**src/rtl/sync_fifo.sv**
```systemverilog
// sync_fifo: single-clock FIFO with a synchronous, registered read port.
// DEPTH entries of WIDTH bits. It has full/empty flags and one-cycle
// overflow/underflow error pulses.
// Optional build macro FIFO_LEVEL_EN adds the level_o occupancy output.
//
// Handshake: a write is accepted on a rising edge when wr_en_i=1 and
// full_o=0. A read is accepted when rd_en_i=1 and empty_o=0. Accepted read
// data appears on rdata_o one cycle later and holds until the next accepted
// read. A request made while the flag blocks it is dropped, and the matching
// *_error_o flag is raised for exactly the following cycle.
module sync_fifo #(
    parameter int DEPTH     = 16,
    parameter int WIDTH     = 8,
    parameter int PTR_WIDTH = 4
) (
    input  logic                 clk_i,
    input  logic                 rst_n_i,
    input  logic                 wr_en_i,
    input  logic [WIDTH-1:0]     wdata_i,
    output logic                 full_o,
    output logic                 wr_error_o,
    input  logic                 rd_en_i,
    output logic [WIDTH-1:0]     rdata_o,
    output logic                 empty_o,
    output logic                 rd_error_o
`ifdef FIFO_LEVEL_EN
    ,
    output logic [PTR_WIDTH:0]   level_o
`endif
);

    localparam logic [PTR_WIDTH:0] PTR_ONE = {{PTR_WIDTH{1'b0}}, 1'b1};

    // Pointers carry one extra wrap bit so that full and empty are distinguishable.
    logic [PTR_WIDTH:0] wr_ptr;
    logic [PTR_WIDTH:0] rd_ptr;
    logic [WIDTH-1:0]   mem [DEPTH];

    logic               wr_accept;
    logic               rd_accept;

    // Flags come from the registered pointers, so each decision uses the state before the edge.
    assign empty_o   = (wr_ptr == rd_ptr);
    assign full_o    = (wr_ptr[PTR_WIDTH] != rd_ptr[PTR_WIDTH]) &&
                       (wr_ptr[PTR_WIDTH-1:0] == rd_ptr[PTR_WIDTH-1:0]);
    assign wr_accept = wr_en_i && !full_o;
    assign rd_accept = rd_en_i && !empty_o;

`ifdef FIFO_LEVEL_EN
    // Occupancy: the modulo difference of the wrap-extended pointers, range 0..DEPTH.
    assign level_o = wr_ptr - rd_ptr;
`endif

    // Storage write; the array is deliberately left out of reset.
    always_ff @(posedge clk_i) begin
        if (wr_accept) begin
            mem[wr_ptr[PTR_WIDTH-1:0]] <= wdata_i;
        end
    end

    // Write pointer advance and the one-cycle overflow pulse.
    always_ff @(posedge clk_i or negedge rst_n_i) begin
        if (!rst_n_i) begin
            wr_ptr     <= '0;
            wr_error_o <= 1'b0;
        end else begin
            wr_error_o <= wr_en_i && full_o;
            if (wr_accept) begin
                wr_ptr <= wr_ptr + PTR_ONE;
            end
        end
    end

    // Registered read data, read pointer advance and the one-cycle underflow pulse.
    always_ff @(posedge clk_i or negedge rst_n_i) begin
        if (!rst_n_i) begin
            rd_ptr     <= '0;
            rdata_o    <= '0;
            rd_error_o <= 1'b0;
        end else begin
            rd_error_o <= rd_en_i && empty_o;
            if (rd_accept) begin
                rdata_o <= mem[rd_ptr[PTR_WIDTH-1:0]];
                rd_ptr  <= rd_ptr + PTR_ONE;
            end
        end
    end

endmodule

```
**config.mk**
```make
export PLATFORM = ihp-sg13g2
export DESIGN_NAME = sync_fifo
export DESIGN_NICKNAME = d
export VERILOG_FILES = /design/src/rtl/sync_fifo.sv
export SDC_FILE = /design/constraint.sdc
export NUM_CORES = 1
export LEC_CHECK = 0
export ABC_AREA = 1
export BUFFER_PORTS_ARGS = -buffer_cell sg13g2_buf_2
export CAP_MARGIN = 20
export CORE_ASPECT_RATIO = 0.6
export CORE_UTILIZATION = 45
export DETAILED_ROUTE_END_ITERATION = 10
export SLEW_MARGIN = 5
export SYNTH_ARGS = -nofsm -noshare
export SYNTH_HDL_FRONTEND = slang
export SYNTH_SLANG_ARGS = --single-unit
```
**constraint.sdc**
```tcl
create_clock -name clk_i -period 2.5 [get_ports clk_i]
set_clock_uncertainty 0.1 [all_clocks]
set_input_delay 0.5 -clock clk_i [delete_from_list [all_inputs] [get_ports clk_i]]
set_output_delay 0.5 -clock clk_i [all_outputs]
set_load 0.05 [all_outputs]
```
==> metrics.md, run 1 <==
| Metric | Value |
|---|---|
| Share of cells above drive strength 1 | 0.0938 |
| Reg2reg end | mem[5][0] |
| Endpoints failing setup | 0 |
| Core footprint | 28300 um2 |
| I/O pins | 24 |
| Rel. slew slack | 0.827 |
| Max Freq | about 500 MHz |
| Slowest CP cell | dfrbpq_1 |
| Critical R2R Launch | rd_ptr[0] |
| Routability cong. | 0.443 |
| Final HPWL DP | approximately 21000 um |
| Simple-gate area share of the yosys netlist | 0.265 |
| Worst-Skew Late Latency | 0.37 ns |
| Post-Place Setup Slack | 0.731 ns |
| Synth area leader | dfrbpq_1 |
| Final Hold Viols | 0 |
| Post-CTS Setup Repair Bufs | 0 |
| Mean Syn Cell Area | ~16 um2 |
| Clock buffer depth | 3 |
| Tapcell count | 0 |
| Row cnt | 34 |
| Slowest stage delay, CP | 0.23 ns |
| # resized after CTS | 0 |
| Status | complete, but fails checks |
| Setup TNS | 0 ns |
| DRT Pass-1 Iters | 4 |
| Vias in the first global route | 6139 |
| Worst-margin pin slew | 0.434 ns |
| WHS Endpoint | mem[4][2] |
| Total CTS buffers | 49 |
| Die width | 255 um |
| Antenna diode count | 0 |
| Vias | 5848 |
| Residual DRC count | 0 |
| Pins Over Slew Limit | 0 |
| Top cells by area, synth | dfrbpq_1, nand2_1, nand3_1 |
| Die area | 42600 um2 |
| Pleak | 871 nW |
| CP required | about 1.9 ns |
| Flops & latches, synth | around 150 |
| Xor and xnor fraction of the mapped netlist area | 0.0133 |
| Buffers on Ports | 23 |
| Worst setup SP type | flop |
| DRT antenna net count | 0 |
| VDD IR max | 19200 uV |
| Remaining Overflow, GRT | 0 |
| Clock Sinks | 148 |
| CP Max Fanout | 6 |
| Initial antenna violation count | 0 |
| Compound-Gate Fraction of Synth Area | 0.103 |
| Arr. time, crit path | 1.35 ns |
| Main combinational cell family by area after synthesis | simple AND/OR/NAND/NOR gates |
| CP Capture Type | output pin |
| Fillers | 1590 |
| Layout area overhead | 19.8% |
| Max-fanout violation count | 1 |
| Initial Util | 0.463 |
| Multi-input logic area | ~5000 um2 |
| Post-CTS Hold Fix Bufs | 0 |
| Sequence of cells on the critical path | buf_1 -> xnor2_1 -> nand2_2 -> nor2_2 -> nand2_1 -> inv_1 -> buf_2 |
| Reg2Reg Depth | 11 |
| WL final | approximately 27000 um |
| Post-Synthesis Cells | 814 |
| Post-synthesis cell type count | 24 |
| Power per Cell Area | 663 nW/um2 |
| DR vias/cell | between 5 and 6 |
| Failing checks | fanout limit |
| Hold Path Origin | mem[4][2] |
| Hold WC Path Type | flop to flop |
| Max-Cap Viols | 0 |
| RSZ-0062 raised after global routing | no |
| R2R Setup Slk | 0.67 ns |
| Multiplexer area fraction after synthesis | 0 |
| Synth Cell Area | 13100 um2 |
| H-tree depth | 5 |
| Root Buffer Master | buf_8 |
| CTS tree | built |
| First-pass GRT wire length | 41100 um |
| Clk pin slew, worst setup/hold paths | 0.03 ns |
| Largest net degree at the start of global routing | 17 |
| Total GRT Usage | 0.0838 |
| Register area share after synthesis | 0.554 |
| WHS Path Cells | 2 |
| Die Y | 167 um |
| Min cycle time layout | 1.95 ns |
| Sequential Area | slightly above 7000 um2 |
| Fin crit share | 0.780 |
| DRT iter0 DRCs | approximately 220 |
| Nets | 1047 |
| YS warnings | 1 |
| Final WS setup | 0.550 ns |
| DR WL/cell | 25.4 um |
| WS Path Type | flop to output pin |
| Top-area cell type share of the netlist area | 0.554 |
-- metrics by stage --
step / std cells / utilization / total power [mW] / instance area [um2] / hold slack, ns
after global routing: 1045 / 0.554 / 10.9 / 15700 / 0.168
after floorplan: 941 / - / 6.93 / 14000 / 0.163
after global placement: 984 / 0.499 / 7.59 / 14100 / 0.176
after detailed placement: 984 / 0.499 / 7.62 / 14100 / 0.180
after CTS: 1045 / 0.554 / 10.4 / 15700 / 0.175
final: 1045 / 0.554 / 10.4 / 15700 / 0.185
-- placed cells by master, fill, tap and decap left out, types with 5 or more instances in the layout --
master    synthesis  routed
buf_2             6      24
dfrbpq_1        148     148
buf_1            34      76
xnor2_1          12      12
and2_1            7       7
nand2b_1         59      59
tiehi             1     128
nand2_2          19      19
nand3_1         108     108
o21ai_1          99      99
a21oi_1          42      42
nand2_1         202     202
a22oi_1           5       5
nor2_1           16      16
buf_8             4      33
inv_1            26      38
buf_16            3      16
-- power by group --
group          internal [mW]  switching (mW)
registers               4.66           0.439
logic                  0.939            1.59
clock network           1.91           0.849
total                   7.51            2.88
-- cell families (layout without fill, tap and decap cells) --
| logic type | after synthesis | after routing |
|---|---|---|
| AND/OR/NAND/NOR | 421 | 421 |
| buffers and inverters | 85 | 189 |
| AO/OA/AOI/OAI | 147 | 147 |
| other | 1 | 128 |
| flip-flops | 148 | 148 |
| XOR/XNOR | 12 | 12 |
-- state kept, by name (all words and copies together), names as in the netlist --
| name | cells |
|---|---|
| rdata_o | 8 |
| rd_ptr | 5 |
| wr_ptr | 5 |
| mem | 128 |
| rd_error_o | 1 |
| wr_error_o | 1 |
-- layer usage --
metal | track usage | routed length [um] | part of all wire
Metal2 | 0.179 | 12400 | 0.47
Metal3 | 0.157 | 13900 | 0.52
Metal5 | 0 | 7 | 0.00026
Metal4 | 0 | 274 | 0.010
-- critical path, delay by kind of cell, from the launching register on --
| family | cells | cell delay, ns |
|---|---|---|
| DFF | 1 | 0.23 |
| xor gates and xnor gates | 1 | 0.13 |
| and+or+nand+nor | 3 | 0.27 |
| buffers and inverters | 3 | 0.36 |
-- worst max path at each step --
stage               from         end  slack, ns  cells after the start
2_1_floorplan  rd_ptr[1]   mem[1][0]       0.83                      9
3_5_place_dp   rd_ptr[0]   mem[5][0]       0.73                     11
4_1_cts        rd_ptr[0]     empty_o       0.52                      7
6_report       rd_ptr[0]     empty_o       0.55                      7
3_3_place_gp   rd_ptr[0]  rdata_o[5]       0.76                     10
5_1_grt        rd_ptr[0]     empty_o       0.40                      7
-- cell usage after synthesis --
master / number
tiehi: 1
nor2_2: 4
a22oi_1: 5
xnor2_1: 12
buf_8: 4
nand2_2: 19
and2_1: 7
nand3_1: 108
inv_4: 1
inv_2: 1
nand2b_1: 59
buf_1: 34
buf_16: 3
o21ai_1: 99
nor3_1: 4
a21o_1: 1
nor2_1: 16
inv_1: 26
dfrbpq_1: 148
buf_2: 6
nor2b_1: 2
nand2_1: 202
a21oi_1: 42
buf_4: 10
-- final cells by class --
| class | instances | share of cell area |
|---|---|---|
| Inverter | 28 | 0.0102 |
| Timing Repair Buffer | 100 | 0.0491 |
| Clock inverter | 12 | 0.00417 |
| Multi-Input combinational cell | 580 | 0.318 |
| Clock buffer | 49 | 0.0960 |
| Tie cell | 128 | 0.0593 |
| Sequential cell | 148 | 0.463 |
Note: power is estimated with default switching activity, not from simulation.
==> inputs of run 2 (changes only) <==
==> constraint.sdc (replaced) <==
create_clock -name clk_i -period 1.9 [get_ports clk_i]
set_clock_uncertainty 0.1 [all_clocks]
set_input_delay 0.38 -clock clk_i [delete_from_list [all_inputs] [get_ports clk_i]]
set_output_delay 0.38 -clock clk_i [all_outputs]
set_load 0.05 [all_outputs]
==> run 2 against run 1 <==
Net effect:
- the flow still finishes with violations (fanout limit)
- sequential share of layout area shrank 0.25 points
- final cell count grew 0.77%
- clock power grew 32%
- global-route usage is essentially flat
- count of clock-buffer cells in the layout is the same
- sequential power grew 32%
- power grew 32%
- register-to-register slack lost 0.44 ns
- combinational power grew 32%
- worst setup slack lost 0.37 ns
- worst hold slack lost 0.11 ns
- largest cell class unchanged
- largest power group unchanged
==> metrics.md, run 2 (synthesis gave the netlist of run 1 again) <==
| Metric | Value |
|---|---|
| Tapcell count | 0 (unchanged) |
| Internal power | 9.91 mW (+32%) |
| Slowest CP cell | dfrbpq_1 |
| Design area | 15700 um2 (+0.53%) |
| Pleak | 877 nW (+0.71%) |
| Root Buffer Master | buf_8 |
| VDD IR max | 19100 uV (-1.0%) |
| Hold WC Path Type | input port to flop |
| Routability cong. | 0.469 (+5.9%) |
| Final Hold Viols | 0 (unchanged) |
| Nets | 1055 (+0.76%) |
| Power per Cell Area | 870 nW/um2 (+31%) |
| First-pass GRT wire length | 41400 um (+0.61%) |
| Remaining Overflow, GRT | 0 (unchanged) |
| Clock Sinks | 148 (unchanged) |
| Worst-margin pin slew | 0.436 ns (+0.00230 ns) |
| Switching share of power | 0.276 (-0.000479) |
| Sequence of cells on the critical path | xnor2_1 -> nand2_2 -> nor2_2 -> nand2_1 -> inv_1 -> buf_2 |
| DR WL/cell | 25.1 um (-1.1%) |
| Slowest stage delay, CP | 0.27 ns (+0.04 ns) |
| Commonest non-fill, non-tap cell in the layout | nand2_1 |
| Rel. slew slack | 0.826 (-0.000917) |
| DRT Pass-1 Iters | 4 (unchanged) |
| Dpl cells | 992 (+0.81%) |
| Share of cells above drive strength 1 | 0.0959 (+0.00214) |
| CTS tree | built |
| CP Max Fanout | 8 (+2) |
| Clock buffer depth | 3 (unchanged) |
| Endpoints failing setup | 0 (unchanged) |
| RSZ-0062 raised after global routing | no |
| Failing checks | fanout limit |
| WS Path Type | flop to output pin |
| Die width | 255 um (unchanged) |
| Die Y | 167 um (unchanged) |
| CP required | 1.42 ns (-0.48 ns) |
| Worst setup SP type | flop |
| P_sw | 3.79 mW (+32%) |
| CP Capture Type | output pin |
| Antenna diode count | 0 (unchanged) |
| Min cycle time layout | roughly 1.7 ns |
| Max Freq | 581 MHz |
| Most frequent cells in the layout | nand2_1, dfrbpq_1, tiehi, nand3_1, o21ai_1 |
| Arr. time, crit path | 1.24 ns (-0.11 ns) |
| WL final | 26500 um (-0.35%) |
| Setup TNS | 0 ns (unchanged) |
| CP bufs+invs | 2 (-1) |
| Total GRT Usage | 0.0840 (+0.000269) |
| Post-Place Setup Slack | 0.283 ns (-0.449 ns) |
| H-tree depth | 5 (unchanged) |
| Post-route insts no fill | 1053 (+0.77%) |
| Final WS setup | 0.178 ns (-0.372 ns) |
| Max-fanout violation count | 1 (unchanged) |
| Initial Util | 0.463 (unchanged) |
| Buffers on Ports | 23 (unchanged) |
| Largest net degree at the start of global routing | 17 (unchanged) |
| Final HPWL DP | 20500 um (-0.80%) |
| Fin crit share | 0.906 |
| Max reg flops | 128 (unchanged) |
| I/O pins | 24 (unchanged) |
| Crit path max-delay family | flip-flops |
| Clk pin slew, worst setup/hold paths | 0.02 ns (about the same) |
| Vias in the first global route | 6111 (-0.46%) |
| Core footprint | 28300 um2 (unchanged) |
| Layout area overhead | 20.4% |
| Worst-Skew Late Latency | 0.37 ns (about the same) |
| Vias | 5889 (+0.70%) |
| Total CTS buffers | 49 (unchanged) |
| Placed inst area | 14200 um2 (+0.59%) |
| Residual DRC count | 0 (unchanged) |
| DRT antenna net count | 0 (unchanged) |
| Row cnt | 34 (unchanged) |
| Clock power frac | 0.266 (about the same) |
| # resized after CTS | 0 (unchanged) |
| Post-CTS Hold Fix Bufs | 0 (unchanged) |
| DRT iter0 DRCs | 281 (+25%) |
| Logic pwr share | 0.245 (+0.002) |
| Max-Cap Viols | 0 (unchanged) |
| Status | complete, but fails checks |
| Die area | 42600 um2 (unchanged) |
| Initial antenna violation count | 0 (unchanged) |
| Post-CTS Setup Repair Bufs | 0 (unchanged) |
| DR vias/cell | 5.59 (about the same) |
| Seq pwr share | 0.490 (about the same) |
| Total power | 13.7 mW (+32%) |
| Pins Over Slew Limit | 0 (unchanged) |
==> run 2: changes by cell type in the layout (fill, tap and decap cells not counted), sizes merged <==
| cell | previous run | this run |
|---|---|---|
| buf | 149 | 157 |
==> run 2: power groups by stage <==
stage	clock network (mW)	registers, mW	logic [mW]
after floorplan	0	6.63	2.49
after global placement	0	6.73	3.24
after detailed placement	0	6.75	3.29
after CTS	3.65	6.72	3.32
after global routing	3.82	6.84	3.73
final	3.64	6.71	3.35
==> run 2: path summary, 6_finish.rpt <==
kind,start,to,slack [ns],cells after the start
hold / removal,rd_en_i,rd_error_o,0.08,2
setup reg to reg,rd_ptr[1],rdata_o[2],0.23,8
min in group asynchronous,rst_n_i,wr_error_o,0.17,1
max in group asynchronous,rst_n_i,rdata_o[7],1.17,2
setup / recovery,rd_ptr[1],empty_o,0.18,6
hold reg to reg,mem[5][3],mem[5][3],0.18,2
==> run 2: routing by layer <==
layer | part of all wire | GRT usage | wire (um)
Metal5 | 0.0014 | 0 | 36
Metal2 | 0.47 | 0.182 | 12400
Metal4 | 0.018 | 0 | 479
Metal3 | 0.51 | 0.156 | 13500
==> run 2: metrics by stage <==
stage | hold slack, ns | util
final | 0.0790 | 0.557
after global routing | 0.0530 | 0.557
after CTS | 0.0524 | 0.557
after detailed placement | 0.179 | 0.502
after global placement | 0.174 | 0.502
after floorplan | 0.163 | -
==> run 2: area by class of cell <==
| cell class | instances | area (um2) |
|---|---|---|
| clock buffers | 49 | 1500 |
| clock inverters | 12 | 65.3 |
| fillers | 1545 | 12500 |
| inverters | 28 | 160 |
| multi-input cells | 580 | 4990 |
| flip-flops and latches | 148 | 7250 |
| tie cells | 128 | 929 |
| repair buffers | 108 | 853 |
==> run 2: worst reg2reg max path, stage by stage, from the launching register on <==
cell,delay [ns]
dfrbpq_1,0.27
inv_1,0.17
nor2_1,0.38
buf_1,0.25
nand2_1,0.09
nand3_1,0.06
nand3_1,0.08
and2_1,0.09
a21oi_1,0.06
==> inputs of run 3 (changes only) <==
==> constraint.sdc (replaced) <==
create_clock -name clk_i -period 1.6 [get_ports clk_i]
set_clock_uncertainty 0.1 [all_clocks]
set_input_delay 0.32 -clock clk_i [delete_from_list [all_inputs] [get_ports clk_i]]
set_output_delay 0.32 -clock clk_i [all_outputs]
set_load 0.05 [all_outputs]
==> run 3 against run 2 <==
Net effect:
- the run still ends with fanout limit unresolved
- worst hold slack got worse by 0.043 ns
- worst setup slack got worse by 0.15 ns
- final cell count increased by 1.3%
- largest power group unchanged
==> metrics.md, run 3 (synthesis gave the netlist of run 1 again) <==
| Metric | Value |
|---|---|
| Status | complete, but fails checks |
| Failing checks | fanout limit |
| Placed inst area | 14300 um2 (+0.96%) |
| Slowest stage delay, CP | 0.20 ns (-0.07 ns) |
| Sequence of cells on the critical path | xnor2_1 -> buf_1 -> nor3_2 -> buf_2 |
| Final Hold Viols | 0 (unchanged) |
| Max Freq | 636 MHz |
| VDD IR max | 45100 uV (+140%) |
| Antenna diode count | 0 (unchanged) |
| First-pass GRT wire length | 41500 um (+0.17%) |
| Total CTS buffers | 49 (unchanged) |
| Hold WC Path Type | input port to flop |
| CP required | 1.18 ns (-0.24 ns) |
| Final HPWL DP | 20100 um (-1.9%) |
| Residual DRC count | 0 (unchanged) |
| Post-route insts no fill | 1067 (+1.3%) |
| Share of cells above drive strength 1 | 0.129 (+0.0334) |
| Initial Util | 0.463 (unchanged) |
| Vias | 5915 (+0.44%) |
| Power per Cell Area | 1030 nW/um2 (+18%) |
| RSZ-0062 raised after global routing | yes |
| DR WL/cell | 24.9 um (-1.0%) |
| Clk pin slew, worst setup/hold paths | 0.03 ns (about the same) |
| Arr. time, crit path | 1.15 ns (-0.09 ns) |
| Most frequent cells in the layout | nand2_1, dfrbpq_1, tiehi, nand3_1, o21ai_1 |
| Crit path max-delay family | buffers and inverters |
| Clock Sinks | 148 (unchanged) |
| Min cycle time layout | 1.57 ns |
| I/O pins | 24 (unchanged) |
| CTS tree | built |
| Remaining Overflow, GRT | 0 (unchanged) |
| Tapcell count | 0 (unchanged) |
| Layout area overhead | 22.6% |
| Row cnt | 34 (unchanged) |
| WS Path Type | flop to output pin |
| H-tree depth | 5 (unchanged) |
| Largest net degree at the start of global routing | 17 (unchanged) |
| Initial antenna violation count | 0 (unchanged) |
| DRT Pass-1 Iters | 4 (unchanged) |
| DRT antenna net count | 0 (unchanged) |
| Routability cong. | 0.436 (-7.1%) |
| Post-layout util | 0.568 (+0.0104) |
| Total GRT Usage | 0.0839 (-0.000112) |
| Clock buffer depth | 3 (unchanged) |
| Core footprint | 28300 um2 (unchanged) |
| Max reg flops | 128 (unchanged) |
| Rel. slew slack | 0.879 (+0.0527) |
| Max-fanout violation count | 1 (unchanged) |
| Design area | 16000 um2 (+1.9%) |
| Die width | 255 um (unchanged) |
| Die area | 42600 um2 (unchanged) |
| Max-Cap Viols | 0 (unchanged) |
| Root Buffer Master | buf_8 |
| WL final | 26600 um (+0.31%) |
| Endpoints failing setup | 0 (unchanged) |
| Pins Over Slew Limit | 0 (unchanged) |
| Worst setup SP type | flop |
| Die Y | 167 um (unchanged) |
| Commonest non-fill, non-tap cell in the layout | nand2_1 |
| Worst-Skew Late Latency | 0.37 ns (about the same) |
| Slowest CP cell | dfrbpq_1 |
| Buffers on Ports | 23 (unchanged) |
| DR vias/cell | 5.54 (-0.88%) |
| Nets | 1069 (+1.3%) |
| DRT iter0 DRCs | 233 (-17%) |
| Worst-margin pin slew | 0.304 ns (-0.132 ns) |
| CP Capture Type | output pin |
| Fin crit share | 0.983 |
| Vias in the first global route | 6209 (+1.6%) |
| CP Max Fanout | 3 (-5) |
| Dpl cells | 993 (+0.10%) |
| Pleak | 850 nW (-3.1%) |
| CP bufs+invs | 2 (unchanged) |
run 3: cell types whose count changed in the layout (fill, tap and decap cells not counted), moves of 4 or more:
| cell | before | now |
|---|---|---|
| buf_1 | 81 | 67 |
| buf_4 | 1 | 5 |
| buf_2 | 25 | 42 |
| dfrbpq_2 | 0 | 7 |
| buf_8 | 34 | 40 |
| dfrbpq_1 | 148 | 141 |
run 3: repair_timing:
item / in CTS / in global routing
setup endpoints to repair: 2 / 32
pin swaps: 2 / 9
hold endpoints to repair: 1 / 0
gates resized for setup: 4 / 7
hold buffers: 1 / 0
setup buffers: 1 / 11
run 3: power breakdown:
group          switching [mW]  internal, mW  total (mW)
Sequential              0.632          7.30        7.93
Combinational            2.57          1.69        4.26
Clock                    1.33          2.98        4.32
run 3: layout make-up:
cell class	instances	area, um2
Sequential cell	148	7260
Clock buffer	49	1500
Inverter	28	161
Timing Repair Buffer	122	1120
Fill cell	1603	12200
Tie cell	128	929
Clock inverter	12	65.3
Multi-Input combinational cell	580	5000
run 3: worst register-to-register path: cells and delay by family (launching register included):
| kind | cells | stage delay, ns |
|---|---|---|
| compound gates | 1 | 0.13 |
| flops | 1 | 0.21 |
| buf+inv | 2 | 0.24 |
| simple gates | 4 | 0.47 |
| xor+xnor | 1 | 0.22 |
run 3: metal layers:
layer | routed length [um] | global-route usage | share of wire | vias to the layer above
Metal5 | 2 | 0 | 0.000075 | -
Metal2 | 12500 | 0.181 | 0.47 | 2661
Metal3 | 13400 | 0.156 | 0.51 | 91
Metal1 | - | - | - | 3161
Metal4 | 596 | 0.000407 | 0.022 | 2
run 3: final timing paths:
| check | end | cells past startpoint | slack, ns | startpoint |
|---|---|---|---|---|
| worst max-delay path | full_o | 4 | 0.03 | rd_ptr[4] |
| worst min-delay path | wr_error_o | 3 | 0.04 | wr_en_i |
| worst max register to register | mem[12][7] | 8 | 0.07 | rd_ptr[4] |
| worst min register to register | mem[13][5] | 2 | 0.19 | mem[13][5] |
| max in group asynchronous | wr_ptr[0] | 2 | 1.00 | rst_n_i |
| min in group asynchronous | rd_error_o | 1 | 0.12 | rst_n_i |
run 3: metrics by stage:
step	hold slack [ns]	power (mW)	worst slack, ns	TNS (ns)
detailed placement	0.179	12.1	0.0329	0
finish	0.0361	16.5	0.0279	0
global route	0.0215	17.3	-0.0439	-0.123
global placement	0.175	12.0	0.0739	0
floorplan	0.163	10.8	0.209	0
CTS	0.0160	16.5	-0.0128	-0.0153
